$ cat src/rtl/count_event_monitor.sv
// count_event_monitor
// Watches the up/down counter's controls and flags, classifies each cycle
// as load / wrap_up / wrap_down / nothing, timestamps the event with a
// free-running cycle counter and queues the record in a small FIFO that
// drains through a valid/ready stream.
// Optional build macro: COUNT_EVENT_STATS_EN enables the saturating
// up_wraps / down_wraps statistics counters. When it is undefined, both
// outputs are tied to zero.
module count_event_monitor #(
    parameter int WIDTH   = 4,
    parameter int DEPTH   = 4,
    parameter int STAMP_W = 8
) (
    input  logic                       clk,
    input  logic                       rst_n,
    input  logic                       ce,
    input  logic                       up_down,
    input  logic                       load_n,
    input  logic [WIDTH-1:0]           count_in,
    input  logic                       max_count,
    input  logic                       zero,
    input  logic                       clr,
    output logic                       ev_valid,
    input  logic                       ev_ready,
    output logic [1:0]                 ev_type,
    output logic [WIDTH-1:0]           ev_count,
    output logic [STAMP_W-1:0]         ev_stamp,
    output logic [$clog2(DEPTH):0]     fifo_level,
    output logic                       dropped,
    output logic [7:0]                 up_wraps,
    output logic [7:0]                 down_wraps
);

    localparam int AW    = $clog2(DEPTH);
    localparam int REC_W = 2 + WIDTH + STAMP_W;

    localparam logic [1:0] EV_LOAD      = 2'd0;
    localparam logic [1:0] EV_WRAP_UP   = 2'd1;
    localparam logic [1:0] EV_WRAP_DOWN = 2'd2;

    localparam logic [STAMP_W-1:0] STAMP_ONE = {{(STAMP_W-1){1'b0}}, 1'b1};
    localparam logic [AW:0]        PTR_ONE   = {{AW{1'b0}}, 1'b1};

    logic [STAMP_W-1:0] r_stamp;
    logic [AW:0]        r_wr_ptr;
    logic [AW:0]        r_rd_ptr;
    logic [REC_W-1:0]   r_mem [DEPTH];
    logic               r_dropped;

    logic               w_ev_det;
    logic [1:0]         w_ev_code;
    logic               w_empty;
    logic               w_full;
    logic               w_pop;
    logic               w_push;
    logic [REC_W-1:0]   w_head;

    // Free-running timestamp; an event records the value before this increment.
    always_ff @(posedge clk or negedge rst_n) begin
        if (!rst_n) begin
            r_stamp <= {STAMP_W{1'b0}};
        end else begin
            r_stamp <= r_stamp + STAMP_ONE;
        end
    end

    // Classify the sampled counter activity; load overrides both wrap kinds.
    always_comb begin
        w_ev_det  = 1'b0;
        w_ev_code = EV_LOAD;
        if (!load_n) begin
            w_ev_det  = 1'b1;
            w_ev_code = EV_LOAD;
        end else if (ce && up_down && max_count) begin
            w_ev_det  = 1'b1;
            w_ev_code = EV_WRAP_UP;
        end else if (ce && !up_down && zero) begin
            w_ev_det  = 1'b1;
            w_ev_code = EV_WRAP_DOWN;
        end else begin
            w_ev_det  = 1'b0;
            w_ev_code = EV_LOAD;
        end
    end

    // Full when the pointers differ only in the wrap bit.
    assign w_empty = (r_wr_ptr == r_rd_ptr);
    assign w_full  = (r_wr_ptr[AW] != r_rd_ptr[AW]) &&
                     (r_wr_ptr[AW-1:0] == r_rd_ptr[AW-1:0]);

    // A full FIFO still takes a record when the head leaves in the same cycle.
    assign w_pop  = !w_empty && ev_ready;
    assign w_push = w_ev_det && (!w_full || w_pop);

    // Record storage; cleared on reset so the head reads zero while empty.
    always_ff @(posedge clk or negedge rst_n) begin
        if (!rst_n) begin
            for (int i = 0; i < DEPTH; i++) begin
                r_mem[i] <= {REC_W{1'b0}};
            end
        end else if (w_push) begin
            r_mem[r_wr_ptr[AW-1:0]] <= {w_ev_code, count_in, r_stamp};
        end else begin
            r_mem <= r_mem;
        end
    end

    // Write and read pointers with an extra wrap bit.
    always_ff @(posedge clk or negedge rst_n) begin
        if (!rst_n) begin
            r_wr_ptr <= {(AW+1){1'b0}};
            r_rd_ptr <= {(AW+1){1'b0}};
        end else begin
            if (w_push) begin
                r_wr_ptr <= r_wr_ptr + PTR_ONE;
            end else begin
                r_wr_ptr <= r_wr_ptr;
            end
            if (w_pop) begin
                r_rd_ptr <= r_rd_ptr + PTR_ONE;
            end else begin
                r_rd_ptr <= r_rd_ptr;
            end
        end
    end

    // Sticky loss flag: a new drop takes precedence over clr.
    always_ff @(posedge clk or negedge rst_n) begin
        if (!rst_n) begin
            r_dropped <= 1'b0;
        end else if (w_ev_det && !w_push) begin
            r_dropped <= 1'b1;
        end else if (clr) begin
            r_dropped <= 1'b0;
        end else begin
            r_dropped <= r_dropped;
        end
    end

    assign w_head     = r_mem[r_rd_ptr[AW-1:0]];
    assign ev_valid   = !w_empty;
    assign ev_type    = w_head[REC_W-1 -: 2];
    assign ev_count   = w_head[STAMP_W +: WIDTH];
    assign ev_stamp   = w_head[STAMP_W-1:0];
    assign fifo_level = r_wr_ptr - r_rd_ptr;
    assign dropped    = r_dropped;

`ifdef COUNT_EVENT_STATS_EN
    logic [7:0] r_up_wraps;
    logic [7:0] r_down_wraps;

    // Saturating wrap statistics; clr overrides a coincident event.
    always_ff @(posedge clk or negedge rst_n) begin
        if (!rst_n) begin
            r_up_wraps   <= 8'd0;
            r_down_wraps <= 8'd0;
        end else if (clr) begin
            r_up_wraps   <= 8'd0;
            r_down_wraps <= 8'd0;
        end else begin
            if (w_ev_det && (w_ev_code == EV_WRAP_UP) && (r_up_wraps != 8'hFF)) begin
                r_up_wraps <= r_up_wraps + 8'd1;
            end else begin
                r_up_wraps <= r_up_wraps;
            end
            if (w_ev_det && (w_ev_code == EV_WRAP_DOWN) && (r_down_wraps != 8'hFF)) begin
                r_down_wraps <= r_down_wraps + 8'd1;
            end else begin
                r_down_wraps <= r_down_wraps;
            end
        end
    end

    assign up_wraps   = r_up_wraps;
    assign down_wraps = r_down_wraps;
`else
    assign up_wraps   = 8'd0;
    assign down_wraps = 8'd0;
`endif

endmodule

$ cat config.mk
export PLATFORM = asap7
export DESIGN_NAME = count_event_monitor
export DESIGN_NICKNAME = d
export VERILOG_FILES = /design/src/rtl/count_event_monitor.sv
export SDC_FILE = /design/constraint.sdc
export NUM_CORES = 1
export LEC_CHECK = 0
export BUFFER_PORTS_ARGS = -buffer_cell BUFx2_ASAP7_75t_R
export CORE_MARGIN = 3
export CORE_UTILIZATION = 53
export CORNER = WC
export DETAILED_ROUTE_END_ITERATION = 12
export GPL_TIMING_DRIVEN = 0
export PLACE_DENSITY_LB_ADDON = 0.15
export SYNTH_ARGS = -nofsm -noshare
export SYNTH_HDL_FRONTEND = slang
export SYNTH_SLANG_ARGS = --single-unit
export TNS_END_PERCENT = 100
$ cat constraint.sdc
# times in ps, capacitances in fF
create_clock -name clk -period 415 [get_ports clk]
set_input_delay 20.75 -clock clk [delete_from_list [all_inputs] [get_ports clk]]
set_output_delay 20.75 -clock clk [all_outputs]
set_load 1 [all_outputs]
==> qor.json, run 1 <==
{
  "finalHoldWorstSlack": {"value": 8.20, "unit": "ps"},
  "core_region_area": {"value": 102, "unit": "sq um"},
  "post_synthesis_register_bit_count": {"value": 71},
  "layout_worst_path_cycle_share": {"value": 1.10},
  "grt_start_max_net_pins": {"value": 28},
  "cts-buffers-inserted": {"value": 9},
  "setup-tns-final": {"value": -816, "unit": "ps"},
  "global_route.overflow_total": {"value": 0},
  "first_iter_violations": {"value": 104},
  "final-hold-violation-count": {"value": 0},
  "clock_tree.buffer_depth": {"value": 2},
  "ir_worst_vdd": {"value": 5.28, "unit": "mV"},
  "fin_ws": {"value": -41.1, "unit": "ps"},
  "track_usage": {"value": 0.0602},
  "htreeDepth": {"value": 3},
  "timing.hold.worst.start": {"value": "up_down"},
  "setup.worst_path.end_class": {"value": "output pin"},
  "critical_path.reg2reg.endpoint": {"value": "r_rd_ptr[2]"},
  "post_layout_nonfiller_instances": {"value": 663},
  "tritoncts": {"value": "built"},
  "clock_skew": {"value": 11.4, "unit": "ps"},
  "status": {"value": "finished with violations"},
  "critPathMostFrequentCell": {"value": "BUFx6f_ASAP7_75t_R"},
  "clk_transition_reported_paths": {"value": 56, "unit": "ps"},
  "start_util": {"value": 0.547},
  "worstHoldPathType": {"value": "in -> reg"},
  "insertedDiodeCount": {"value": 0},
  "timing.final.max_slew_violations": {"value": 0},
  "cp_cell_sequence": {"value": "BUFx6f > BUFx6f > NAND2x1 > OA211x2 > AO21x1 > BUFx3"},
  "numClockSinks": {"value": 71},
  "gp_congestion": {"value": 0.550},
  "post-dp-hpwl": {"value": 915, "unit": "um"},
  "grt_setup_unrepaired": {"value": "yes"},
  "r2r_setup_slack": {"value": -19, "unit": "ps"},
  "setup_viol": {"value": 54},
  "critical_path_peak_fanout": {"value": 6},
  "number_of_global_route_vias_before_repair": {"value": 3800},
  "synth_cells": {"value": 388},
  "antenna_violating_nets_left": {"value": 0},
  "grt_pass1_wl": {"value": 2040, "unit": "um"},
  "syn_area": {"value": 56.1, "unit": "sq um"},
  "drt_pass1_iterations": {"value": 4},
  "clkLatencyLatePin": {"value": 101, "unit": "ps"},
  "max_cap_violations": {"value": 0},
  "routedWlPerCell": {"value": 2.08, "unit": "um"},
  "floorplan.io_pins": {"value": 48},
  "post_layout_minimum_cycle_time": {"value": 456, "unit": "ps"},
  "ys_warn_count": {"value": 1},
  "critPathLaunchType": {"value": "flop"},
  "via_count": {"value": 4299},
  "critical_path.slowest_cell": {"value": "DFFASRHQNx1_ASAP7_75t_R"},
  "area_delta_synth_final": {"value": 34.4, "unit": "%"},
  "drive_gt1_frac": {"value": 0.360},
  "avgSynthCellArea": {"value": 0.144, "unit": "sq um"},
  "die_width": {"value": 16.3, "unit": "um"},
  "power_density": {"value": 13400, "unit": "nW/um^2"},
  "die_area": {"value": 265, "unit": "sq um"},
  "yosysSeqAreaShare": {"value": 0.480},
  "drcViolationCount": {"value": 0},
  "post_detailed_route_via_to_cell_ratio": {"value": 6.48},
  "p_leak": {"value": 813, "unit": "nW"},
  "fmax": {"value": 2190, "unit": "MHz"},
  "synth_cell_types": {"value": 28},
  "numPlacedInstances": {"value": 580},
  "tightest_slew": {"value": 126, "unit": "ps"},
  "relative_max_transition_margin": {"value": 0.607},
  "failed_checks": {"value": "setup timing"},
  "nNetsFinal": {"value": 598},
  "critical_path.max_stage_delay": {"value": 121, "unit": "ps"},
  "worst-endpoint-required": {"value": 394, "unit": "ps"},
  "whs_endpoint": {"value": "r_mem[41]"},
  "fillCellCount": {"value": 505},
  "dieHeight": {"value": 16.3, "unit": "um"},
  "worst_hold_path.num_cells": {"value": 4},
  "root_buffer": {"value": "BUFx2_ASAP7_75t_R"},
  "worstRegToRegCells": {"value": 8},
  "rows": {"value": 37},
  "timing_worst_setup_path_type": {"value": "reg -> out"},
  "worst_ep_arrival_time": {"value": 435, "unit": "ps"},
  "place.port_buffers": {"value": 31},
  "timing.rr.start": {"value": "r_rd_ptr[0]"},
  "routed_wirelength": {"value": 1380, "unit": "um"}
}
==> layout by cell type (no fill, tap or decap), types with 2 or more instances in the layout <==
master                   count
NAND2x1_ASAP7_75t_R         16
XOR2x2_ASAP7_75t_R           8
BUFx12f_ASAP7_75t_R          8
NOR2x1_ASAP7_75t_R           8
BUFx2_ASAP7_75t_R           85
INVx2_ASAP7_75t_R            3
NAND2x2_ASAP7_75t_R          5
OR4x1_ASAP7_75t_R            6
AO21x2_ASAP7_75t_R           3
AOI21x1_ASAP7_75t_R         37
OAI21x1_ASAP7_75t_R         11
TIELOx1_ASAP7_75t_R         16
TIEHIx1_ASAP7_75t_R         71
AND3x1_ASAP7_75t_R          58
AO21x1_ASAP7_75t_R          38
BUFx3_ASAP7_75t_R           30
BUFx8_ASAP7_75t_R            3
BUFx16f_ASAP7_75t_R          2
INVx1_ASAP7_75t_R           37
AND3x4_ASAP7_75t_R           4
OR2x2_ASAP7_75t_R            9
DFFASRHQNx1_ASAP7_75t_R     71
XNOR2x2_ASAP7_75t_R          5
OR3x1_ASAP7_75t_R            4
OA211x2_ASAP7_75t_R         14
BUFx6f_ASAP7_75t_R          25
AND2x2_ASAP7_75t_R           3
==> final cells by class <==
type,count,area (sq um),share of cell area
sequential,71,26.9,0.357
multi-input combinational,234,24.5,0.325
timing repair buffer,102,9.87,0.131
buffer,39,4.68,0.0621
tie,87,3.81,0.0505
tap,74,2.16,0.0286
inverter,40,1.79,0.0238
clock buffer,13,1.39,0.0184
clock inverter,3,0.277,0.00368
==> routing by layer <==
layer | wire, um | GRT usage | part of all wire | vias up
M3 | 653 | 0.116 | 0.47 | 360
M4 | 207 | 0.0241 | 0.15 | 46
M5 | 53 | 0.0163 | 0.038 | 0
M7 | 0 | 0 | 0 | -
M6 | 0 | 0 | 0 | 0
M2 | 462 | 0.137 | 0.34 | 2307
M1 | - | - | - | 1586
==> synthesized netlist by cell type, drive strengths merged <==
| cell | instances | area, sq um |
|---|---|---|
| OAI21 | 11 | 1.28 |
| AOI22 | 1 | 0.146 |
| AND3 | 63 | 5.57 |
| BUF | 41 | 3.40 |
| XOR2 | 8 | 1.28 |
| INV | 40 | 1.75 |
| OR3 | 4 | 0.350 |
| AO21 | 41 | 3.63 |
| AND2 | 3 | 0.262 |
| AOI21 | 37 | 4.32 |
| OA211 | 14 | 1.63 |
| FA | 1 | 0.204 |
| OR4 | 6 | 0.612 |
| XNOR2 | 6 | 0.977 |
| TIELO | 1 | 0.0437 |
| OR2 | 9 | 0.787 |
| TIEHI | 1 | 0.0437 |
| NAND2 | 21 | 2.01 |
| NOR2 | 8 | 0.700 |
| DFFASRHQN | 71 | 26.9 |
| OAI22 | 1 | 0.146 |
==> cells by family (layout without fill, tap and decap cells) <==
kind of cell	Yosys count	after routing	synth area share
and+or+nand+nor	114	114	0.184
xor gates and xnor gates	14	14	0.0403
DFF	71	71	0.480
other	2	87	0.00156
adders and majority gates	1	1	0.00364
buffers and inverters	81	197	0.0918
AOI/OAI and AO/OA	105	105	0.199
==> worst max path at each step <==
stage | from | end | slack [ps] | depth (start not counted)
after floorplan | r_rd_ptr[2] | r_mem[54] | 0.5 | 6
after global placement | r_rd_ptr[2] | r_mem[54] | -31 | 6
after detailed placement | r_rd_ptr[2] | r_mem[54] | -35 | 6
after CTS | r_rd_ptr[0] | ev_type[1] | -35 | 6
after global routing | r_rd_ptr[0] | ev_type[1] | -60 | 6
final | r_rd_ptr[0] | ev_type[1] | -41 | 6
==> state kept, by name, summed over array words and instances (netlist names) <==
signal,flops
r_stamp,8
r_mem,56
dropped,1
r_wr_ptr,3
r_rd_ptr,3
==> timing repair <==
item                                   CTS  global route
gates cloned                             3             4
pin swaps                                7            15
resized for setup                       65            38
setup buffers                           24            17
hold buffers                            19             3
setup endpoints to repair               59            74
endpoints found under the hold margin   63             3
==> worst max-delay path, delay by kind of cell, from the launching register on <==
| kind | cells | cell delay [ps] |
|---|---|---|
| flip-flops | 1 | 121 |
| buffers and inverters | 3 | 110 |
| AO/OA/AOI/OAI | 2 | 93 |
| AND/OR/NAND/NOR | 1 | 12 |
==> power by group <==
part | switching, W | total [W] | leakage (nW) | internal [W]
sequential | 0.0000531 | 0.000303 | 175 | 0.000250
combinational | 0.000260 | 0.000603 | 610 | 0.000342
clock | 0.0000579 | 0.000105 | 27.2 | 0.0000472
total | 0.000371 | 0.00101 | 813 | 0.000639
==> per-stage QoR <==
| step | setup slack [ps] | util | area (sq um) | power, W |
|---|---|---|---|---|
| floorplan | 0.467 | - | 59.8 | 0.000654 |
| global placement | -30.6 | 0.626 | 64.2 | 0.000756 |
| detailed placement | -34.9 | 0.633 | 64.9 | 0.000763 |
| CTS | -35.1 | 0.701 | 71.9 | 0.000951 |
| global route | -59.7 | 0.735 | 75.3 | 0.00105 |
| finish | -41.1 | 0.735 | 75.3 | 0.00101 |
No activity file was read; power rests on OpenSTA's default activity.
==> run 2: changes to the inputs <==
- SKIP_LAST_GASP: not set -> 1
==> run 2 against run 1 <==
Compared with the run above:
- the flow still finishes with violations (setup timing)
- largest power group unchanged
- global-route usage hardly changed
- largest cell class unchanged
- total power down 0.17%
- non-clock buffer count stayed put
- worst hold slack improved by 1.8 ps
- register-to-register slack got worse by 9 ps
- core utilization decreased by 0.10 points
- combinational power is essentially flat
- sequential power hardly changed
- sequential share of layout area hardly changed
- critical endpoint unchanged
- via count is 1.0% higher
==> qor.json, run 2 (synthesis results as in run 1) <==
{
  "status": {"value": "finished with violations"},
  "failed_checks": {"value": "setup timing"},
  "r2r_setup_slack": {"value": -28, "unit": "ps"},
  "layout_worst_path_cycle_share": {"value": 1.10},
  "biggestRegsByFlops": {"value": "r_mem (56), r_stamp (8)"},
  "worst_hold_path.num_cells": {"value": 4},
  "critical_path.reg2reg.endpoint": {"value": "r_rd_ptr[2]"},
  "worst_ep_arrival_time": {"value": 435, "unit": "ps"},
  "critical_path_peak_fanout": {"value": 6},
  "area_delta_synth_final": {"value": 34.2, "unit": "%"},
  "post_detailed_route_via_to_cell_ratio": {"value": 6.55},
  "number_of_global_route_vias_before_repair": {"value": 3799},
  "die_width": {"value": 16.3, "unit": "um"},
  "clkLatencyLatePin": {"value": 101, "unit": "ps"},
  "fmax": {"value": 2200, "unit": "MHz"},
  "timing_worst_setup_path_type": {"value": "reg -> out"},
  "tightest_slew": {"value": 126, "unit": "ps"},
  "first_iter_violations": {"value": 105},
  "number_of_flip_flops_under_the_largest_register_name": {"value": 56},
  "drt_pass1_iterations": {"value": 2},
  "numClockSinks": {"value": 71},
  "antenna_violating_nets_left": {"value": 0},
  "critPathLaunchType": {"value": "flop"},
  "fin_total_pwr": {"value": 0.00101, "unit": "W"},
  "drive_gt1_frac": {"value": 0.357},
  "rows": {"value": 37},
  "finalHoldWorstSlack": {"value": 10.0, "unit": "ps"},
  "root_buffer": {"value": "BUFx2_ASAP7_75t_R"},
  "ir_worst_vdd": {"value": 5.27, "unit": "mV"},
  "nNetsFinal": {"value": 598},
  "track_usage": {"value": 0.0603},
  "die_area": {"value": 265, "unit": "sq um"},
  "cts-buffers-inserted": {"value": 9},
  "post_layout_minimum_cycle_time": {"value": 455, "unit": "ps"},
  "place.port_buffers": {"value": 31},
  "p_leak": {"value": 810, "unit": "nW"},
  "htreeDepth": {"value": 3},
  "fillCellCount": {"value": 509},
  "gp_congestion": {"value": 0.550},
  "place_ws": {"value": -34.9, "unit": "ps"},
  "via_count": {"value": 4342},
  "worstHoldPathType": {"value": "in -> reg"},
  "whs_endpoint": {"value": "r_mem[41]"},
  "grt_pass1_wl": {"value": 2040, "unit": "um"},
  "tritoncts": {"value": "built"},
  "worst-endpoint-required": {"value": 394, "unit": "ps"},
  "setup_viol": {"value": 58},
  "insertedDiodeCount": {"value": 0},
  "floorplan.io_pins": {"value": 48},
  "timing.final.max_slew_violations": {"value": 0},
  "core_region_area": {"value": 102, "unit": "sq um"},
  "clk_transition_reported_paths": {"value": 56, "unit": "ps"},
  "timing.rr.start": {"value": "r_rd_ptr[0]"},
  "regMostFlops": {"value": "r_mem"},
  "clock_skew": {"value": 11.8, "unit": "ps"},
  "drcViolationCount": {"value": 0},
  "power_density": {"value": 13400, "unit": "nW/um^2"},
  "dieHeight": {"value": 16.3, "unit": "um"},
  "clock_tree.buffer_depth": {"value": 2},
  "routedWlPerCell": {"value": 2.08, "unit": "um"},
  "highest_count_cells_in_the_layout_ignoring_fill_and_taps": {"value": "BUFx2_ASAP7_75t_R (86), DFFASRHQNx1_ASAP7_75t_R (71), TIEHIx1_ASAP7_75t_R (71)"},
  "timing.hold.worst.start": {"value": "up_down"},
  "grt_start_max_net_pins": {"value": 28},
  "post-dp-hpwl": {"value": 915, "unit": "um"},
  "routed_wirelength": {"value": 1380, "unit": "um"},
  "grt_setup_unrepaired": {"value": "yes"},
  "fin_ws": {"value": -40.4, "unit": "ps"},
  "final-hold-violation-count": {"value": 0},
  "setup.worst_path.end_class": {"value": "output pin"},
  "start_util": {"value": 0.547},
  "setup-tns-final": {"value": -849, "unit": "ps"},
  "final_common_cell": {"value": "BUFx2_ASAP7_75t_R"},
  "global_route.overflow_total": {"value": 0},
  "worstRegToRegCells": {"value": 8},
  "relative_max_transition_margin": {"value": 0.607},
  "max_cap_violations": {"value": 0}
}
==> run 2: timing repair <==
item / 4_1_cts / 5_1_grt
hold endpoints to repair: 63 / 3
setup endpoints to repair: 59 / 74
pin swaps: 6 / 15
setup buffers: 24 / 17
gates cloned: 3 / 4
resized for setup: 62 / 37
hold buffers: 19 / 3
==> run 2: metrics by stage <==
step                std cells   util  cell area, sq um
detailed placement        580  0.633              64.9
CTS                       641  0.700              71.8
floorplan                 473      -              59.8
global placement          578  0.626              64.2
finish                    663  0.734              75.2
global route              663  0.734              75.2
==> run 2: how the worst max path moves through the flow <==
stage	from	endpoint	slack, ps
floorplan	r_rd_ptr[2]	r_mem[54]	0.5
global placement	r_rd_ptr[2]	r_mem[54]	-31
detailed placement	r_rd_ptr[2]	r_mem[54]	-35
CTS	r_rd_ptr[0]	ev_type[1]	-35
global route	r_rd_ptr[0]	ev_type[1]	-60
finish	r_rd_ptr[0]	ev_type[1]	-40
==> run 2: routing by layer <==
metal  vias up  wire (um)  GRT usage
M1        1586          -          -
M2        2334        464      0.137
M3         371        656      0.116
M4          51        206     0.0241
M5           0         53     0.0163
M6           0          0          0
M7           -          0          0
==> run 2: layout make-up <==
cell class | count | area (sq um) | area share
repair buffers | 102 | 9.80 | 0.130
multi-input cells | 234 | 24.4 | 0.325
flip-flops and latches | 71 | 26.9 | 0.358
plain buffers | 39 | 4.68 | 0.0622
clock inverters | 3 | 0.277 | 0.00368
tie cells | 87 | 3.81 | 0.0506
clock buffers | 13 | 1.39 | 0.0184
well taps | 74 | 2.16 | 0.0287
inverters | 40 | 1.78 | 0.0236
==> run 2: power by group <==
| group | internal (W) | switching (W) |
|---|---|---|
| sequential | 0.000250 | 0.0000528 |
| clock | 0.0000472 | 0.0000579 |
| combinational | 0.000340 | 0.000261 |
| total | 0.000638 | 0.000372 |
==> run 2: critical path: stages, from the launching register on <==
cell	delay, ps
DFFASRHQNx1_ASAP7_75t_R	121
BUFx6f_ASAP7_75t_R	50
BUFx6f_ASAP7_75t_R	30
NAND2x1_ASAP7_75t_R	12
OA211x2_ASAP7_75t_R	55
AO21x1_ASAP7_75t_R	38
BUFx3_ASAP7_75t_R	30
==> run 3: changes to the inputs <==
- CELL_PAD_IN_SITES_DETAIL_PLACEMENT: not set -> 1
- CELL_PAD_IN_SITES_GLOBAL_PLACEMENT: not set -> 2
- CORE_UTILIZATION: 53 -> 36
- GPL_TIMING_DRIVEN: 0 -> not set
==> run 3 against run 2 <==
Compared with the run above:
- the run still ends with setup timing unresolved
- fmax increased by 3.5%
- sequential share of layout area increased by 2.8 points
- global-route usage decreased by 1.1 points
- count of clock-buffer cells in the layout unchanged
- clock power increased by 11%
- cell count decreased by 4.1%
- die area increased by 29%
- first-iteration DRC count decreased by 17%
- clock skew decreased by 5.5 ps
- register-to-register slack improved by 20 ps
- core utilization decreased by 27 points
- critical path type unchanged
- critical endpoint is now fifo_level[2]
==> qor.json, run 3 (synthesis results as in run 1) <==
{
  "status": {"value": "finished with violations"},
  "failed_checks": {"value": "setup timing"},
  "switching_fraction": {"value": 0.377},
  "rows": {"value": 45},
  "power_density": {"value": 13400, "unit": "nW/um^2"},
  "highest_count_cells_in_the_layout_ignoring_fill_and_taps": {"value": "BUFx2_ASAP7_75t_R (72), DFFASRHQNx1_ASAP7_75t_R (71), TIEHIx1_ASAP7_75t_R (71)"},
  "intPower": {"value": 0.000581, "unit": "W"},
  "worstHoldPathType": {"value": "in -> reg"},
  "post-route-cell-area": {"value": 69.8, "unit": "sq um"},
  "clkLatencyLatePin": {"value": 93, "unit": "ps"},
  "area_delta_synth_final": {"value": 24.4, "unit": "%"},
  "worstRegToRegCells": {"value": 7},
  "htreeDepth": {"value": 3},
  "nNetsFinal": {"value": 555},
  "first_iter_violations": {"value": 87},
  "clock_power_share": {"value": 0.125},
  "clock_skew": {"value": 6.33, "unit": "ps"},
  "worst-endpoint-required": {"value": 394, "unit": "ps"},
  "regMostFlops": {"value": "r_mem"},
  "clk_transition_reported_paths": {"value": 37, "unit": "ps"},
  "antenna_violating_nets_left": {"value": 0},
  "p_leak": {"value": 655, "unit": "nW"},
  "worst_ep_arrival_time": {"value": 419, "unit": "ps"},
  "max_cap_violations": {"value": 0},
  "post_layout_nonfiller_instances": {"value": 636},
  "setup.worst_path.end_class": {"value": "output pin"},
  "die_area": {"value": 341, "unit": "sq um"},
  "drt_pass1_iterations": {"value": 3},
  "post-dp-hpwl": {"value": 973, "unit": "um"},
  "grt_pass1_wl": {"value": 2120, "unit": "um"},
  "area.sequential": {"value": 26.9, "unit": "sq um"},
  "place.port_buffers": {"value": 31},
  "timing.rr.start": {"value": "r_rd_ptr[0]"},
  "whs_endpoint": {"value": "r_mem[8]"},
  "tightest_slew": {"value": 150, "unit": "ps"},
  "ir_worst_vdd": {"value": 3.22, "unit": "mV"},
  "tritoncts": {"value": "built"},
  "power.share.sequential": {"value": 0.323},
  "final_common_cell": {"value": "BUFx2_ASAP7_75t_R"},
  "layout_worst_path_cycle_share": {"value": 1.06},
  "final-hold-violation-count": {"value": 0},
  "post_layout_minimum_cycle_time": {"value": 440, "unit": "ps"},
  "gp_congestion": {"value": 0.507},
  "cts-buffers-inserted": {"value": 9},
  "drive_gt1_frac": {"value": 0.308},
  "critPathLaunchType": {"value": "flop"},
  "clock_tree.buffer_depth": {"value": 2},
  "timing.final.max_slew_violations": {"value": 0},
  "track_usage": {"value": 0.0494},
  "drcViolationCount": {"value": 0},
  "global_route.overflow_total": {"value": 0},
  "biggestRegsByFlops": {"value": "r_mem (56), r_stamp (8)"},
  "critical_path.reg2reg.endpoint": {"value": "r_mem[29]"},
  "worst_hold_path.num_cells": {"value": 4},
  "core_region_area": {"value": 151, "unit": "sq um"},
  "dieHeight": {"value": 18.5, "unit": "um"},
  "fin_total_pwr": {"value": 0.000933, "unit": "W"},
  "grt_start_max_net_pins": {"value": 42},
  "fmax": {"value": 2270, "unit": "MHz"},
  "routed_wirelength": {"value": 1390, "unit": "um"},
  "numPlacedInstances": {"value": 592},
  "power.net_switching": {"value": 0.000351, "unit": "W"},
  "via_count": {"value": 3992},
  "root_buffer": {"value": "BUFx4_ASAP7_75t_R"},
  "dpl-instance-area": {"value": 64.4, "unit": "sq um"},
  "post_detailed_route_via_to_cell_ratio": {"value": 6.28},
  "grt_setup_unrepaired": {"value": "yes"},
  "floorplan.io_pins": {"value": 48},
  "layout.core_utilization": {"value": 0.462},
  "critical_path_peak_fanout": {"value": 2},
  "relative_max_transition_margin": {"value": 0.530},
  "number_of_flip_flops_under_the_largest_register_name": {"value": 56},
  "number_of_global_route_vias_before_repair": {"value": 3853},
  "fillCellCount": {"value": 1004},
  "numClockSinks": {"value": 71},
  "timing_worst_setup_path_type": {"value": "reg -> out"},
  "fin_ws": {"value": -25.1, "unit": "ps"},
  "start_util": {"value": 0.371},
  "power_frac_comb": {"value": 0.552},
  "routedWlPerCell": {"value": 2.19, "unit": "um"},
  "multi_input_area": {"value": 24.1, "unit": "sq um"},
  "r2r_setup_slack": {"value": -8, "unit": "ps"},
  "setup_viol": {"value": 28},
  "die_width": {"value": 18.5, "unit": "um"},
  "insertedDiodeCount": {"value": 0},
  "timing.hold.worst.start": {"value": "count_in[0]"}
}
[run 3: cell types whose count changed in the layout (fill, tap and decap cells not counted), sizes merged]
| cell | previous run | this run |
|---|---|---|
| BUF | 154 | 111 |
[run 3: per-stage QoR]
stage	worst slack [ps]	setup TNS (ps)	hold slack, ps
5_1_grt	-46.8	-910	0.0840
6_report	-25.1	-352	4.66
2_1_floorplan	0.467	0	-7.50
3_5_place_dp	13.9	0	35.5
3_3_place_gp	15.1	0	34.9
4_1_cts	-33.3	-564	0.397
[run 3: repair_timing]
item                                   4_1_cts  5_1_grt
pin swaps                                    2        2
setup endpoints to repair                   17       64
setup buffers                                6        6
endpoints found under the hold margin       59       17
cloned                                       1        0
hold buffers                                12        4
[run 3: metal layers]
| metal | vias to the layer above | wire, um | global-route usage |
|---|---|---|---|
| M7 | - | 0 | 0 |
| M6 | 0 | 0 | 0 |
| M5 | 0 | 53 | 0.0190 |
| M4 | 39 | 105 | 0.0166 |
| M3 | 167 | 673 | 0.0973 |
| M2 | 2286 | 559 | 0.108 |
| M1 | 1500 | - | - |
[run 3: worst max-delay path by stage]
stage / from / end / slack, ps
after floorplan: r_rd_ptr[2] / r_mem[54] / 0.5
after global placement: r_rd_ptr[0] / fifo_level[2] / 15
after detailed placement: r_rd_ptr[0] / fifo_level[2] / 14
after CTS: r_rd_ptr[0] / fifo_level[2] / -33
after global routing: r_rd_ptr[0] / ev_stamp[1] / -47
final: r_rd_ptr[0] / fifo_level[2] / -25
[run 3: layout make-up]
| class | instances | area share |
|---|---|---|
| Multi-Input combinational cell | 234 | 0.346 |
| Clock inverter | 3 | 0.00397 |
| Clock buffer | 13 | 0.0226 |
| Inverter | 40 | 0.0257 |
| Tap cell | 90 | 0.0376 |
| Sequential cell | 71 | 0.386 |
| Timing Repair Buffer | 98 | 0.124 |
| Tie cell | 87 | 0.0546 |
[run 3: critical path, cell delays in order, from the launching register on]
cell	delay (ps)
DFFASRHQNx1_ASAP7_75t_R	105
BUFx3_ASAP7_75t_R	44
INVx3_ASAP7_75t_R	14
BUFx6f_ASAP7_75t_R	25
NAND2x2_ASAP7_75t_R	12
FAx1_ASAP7_75t_R	36
XNOR2x2_ASAP7_75t_R	62
BUFx3_ASAP7_75t_R	28
[run 3: power groups by stage]
stage / registers, W / logic [W] / clock network (W)
2_1_floorplan: 0.000302 / 0.000352 / 0
3_3_place_gp: 0.000306 / 0.000464 / 0
3_5_place_dp: 0.000307 / 0.000468 / 0
4_1_cts: 0.000303 / 0.000500 / 0.000118
5_1_grt: 0.000306 / 0.000547 / 0.000124
6_report: 0.000301 / 0.000515 / 0.000117
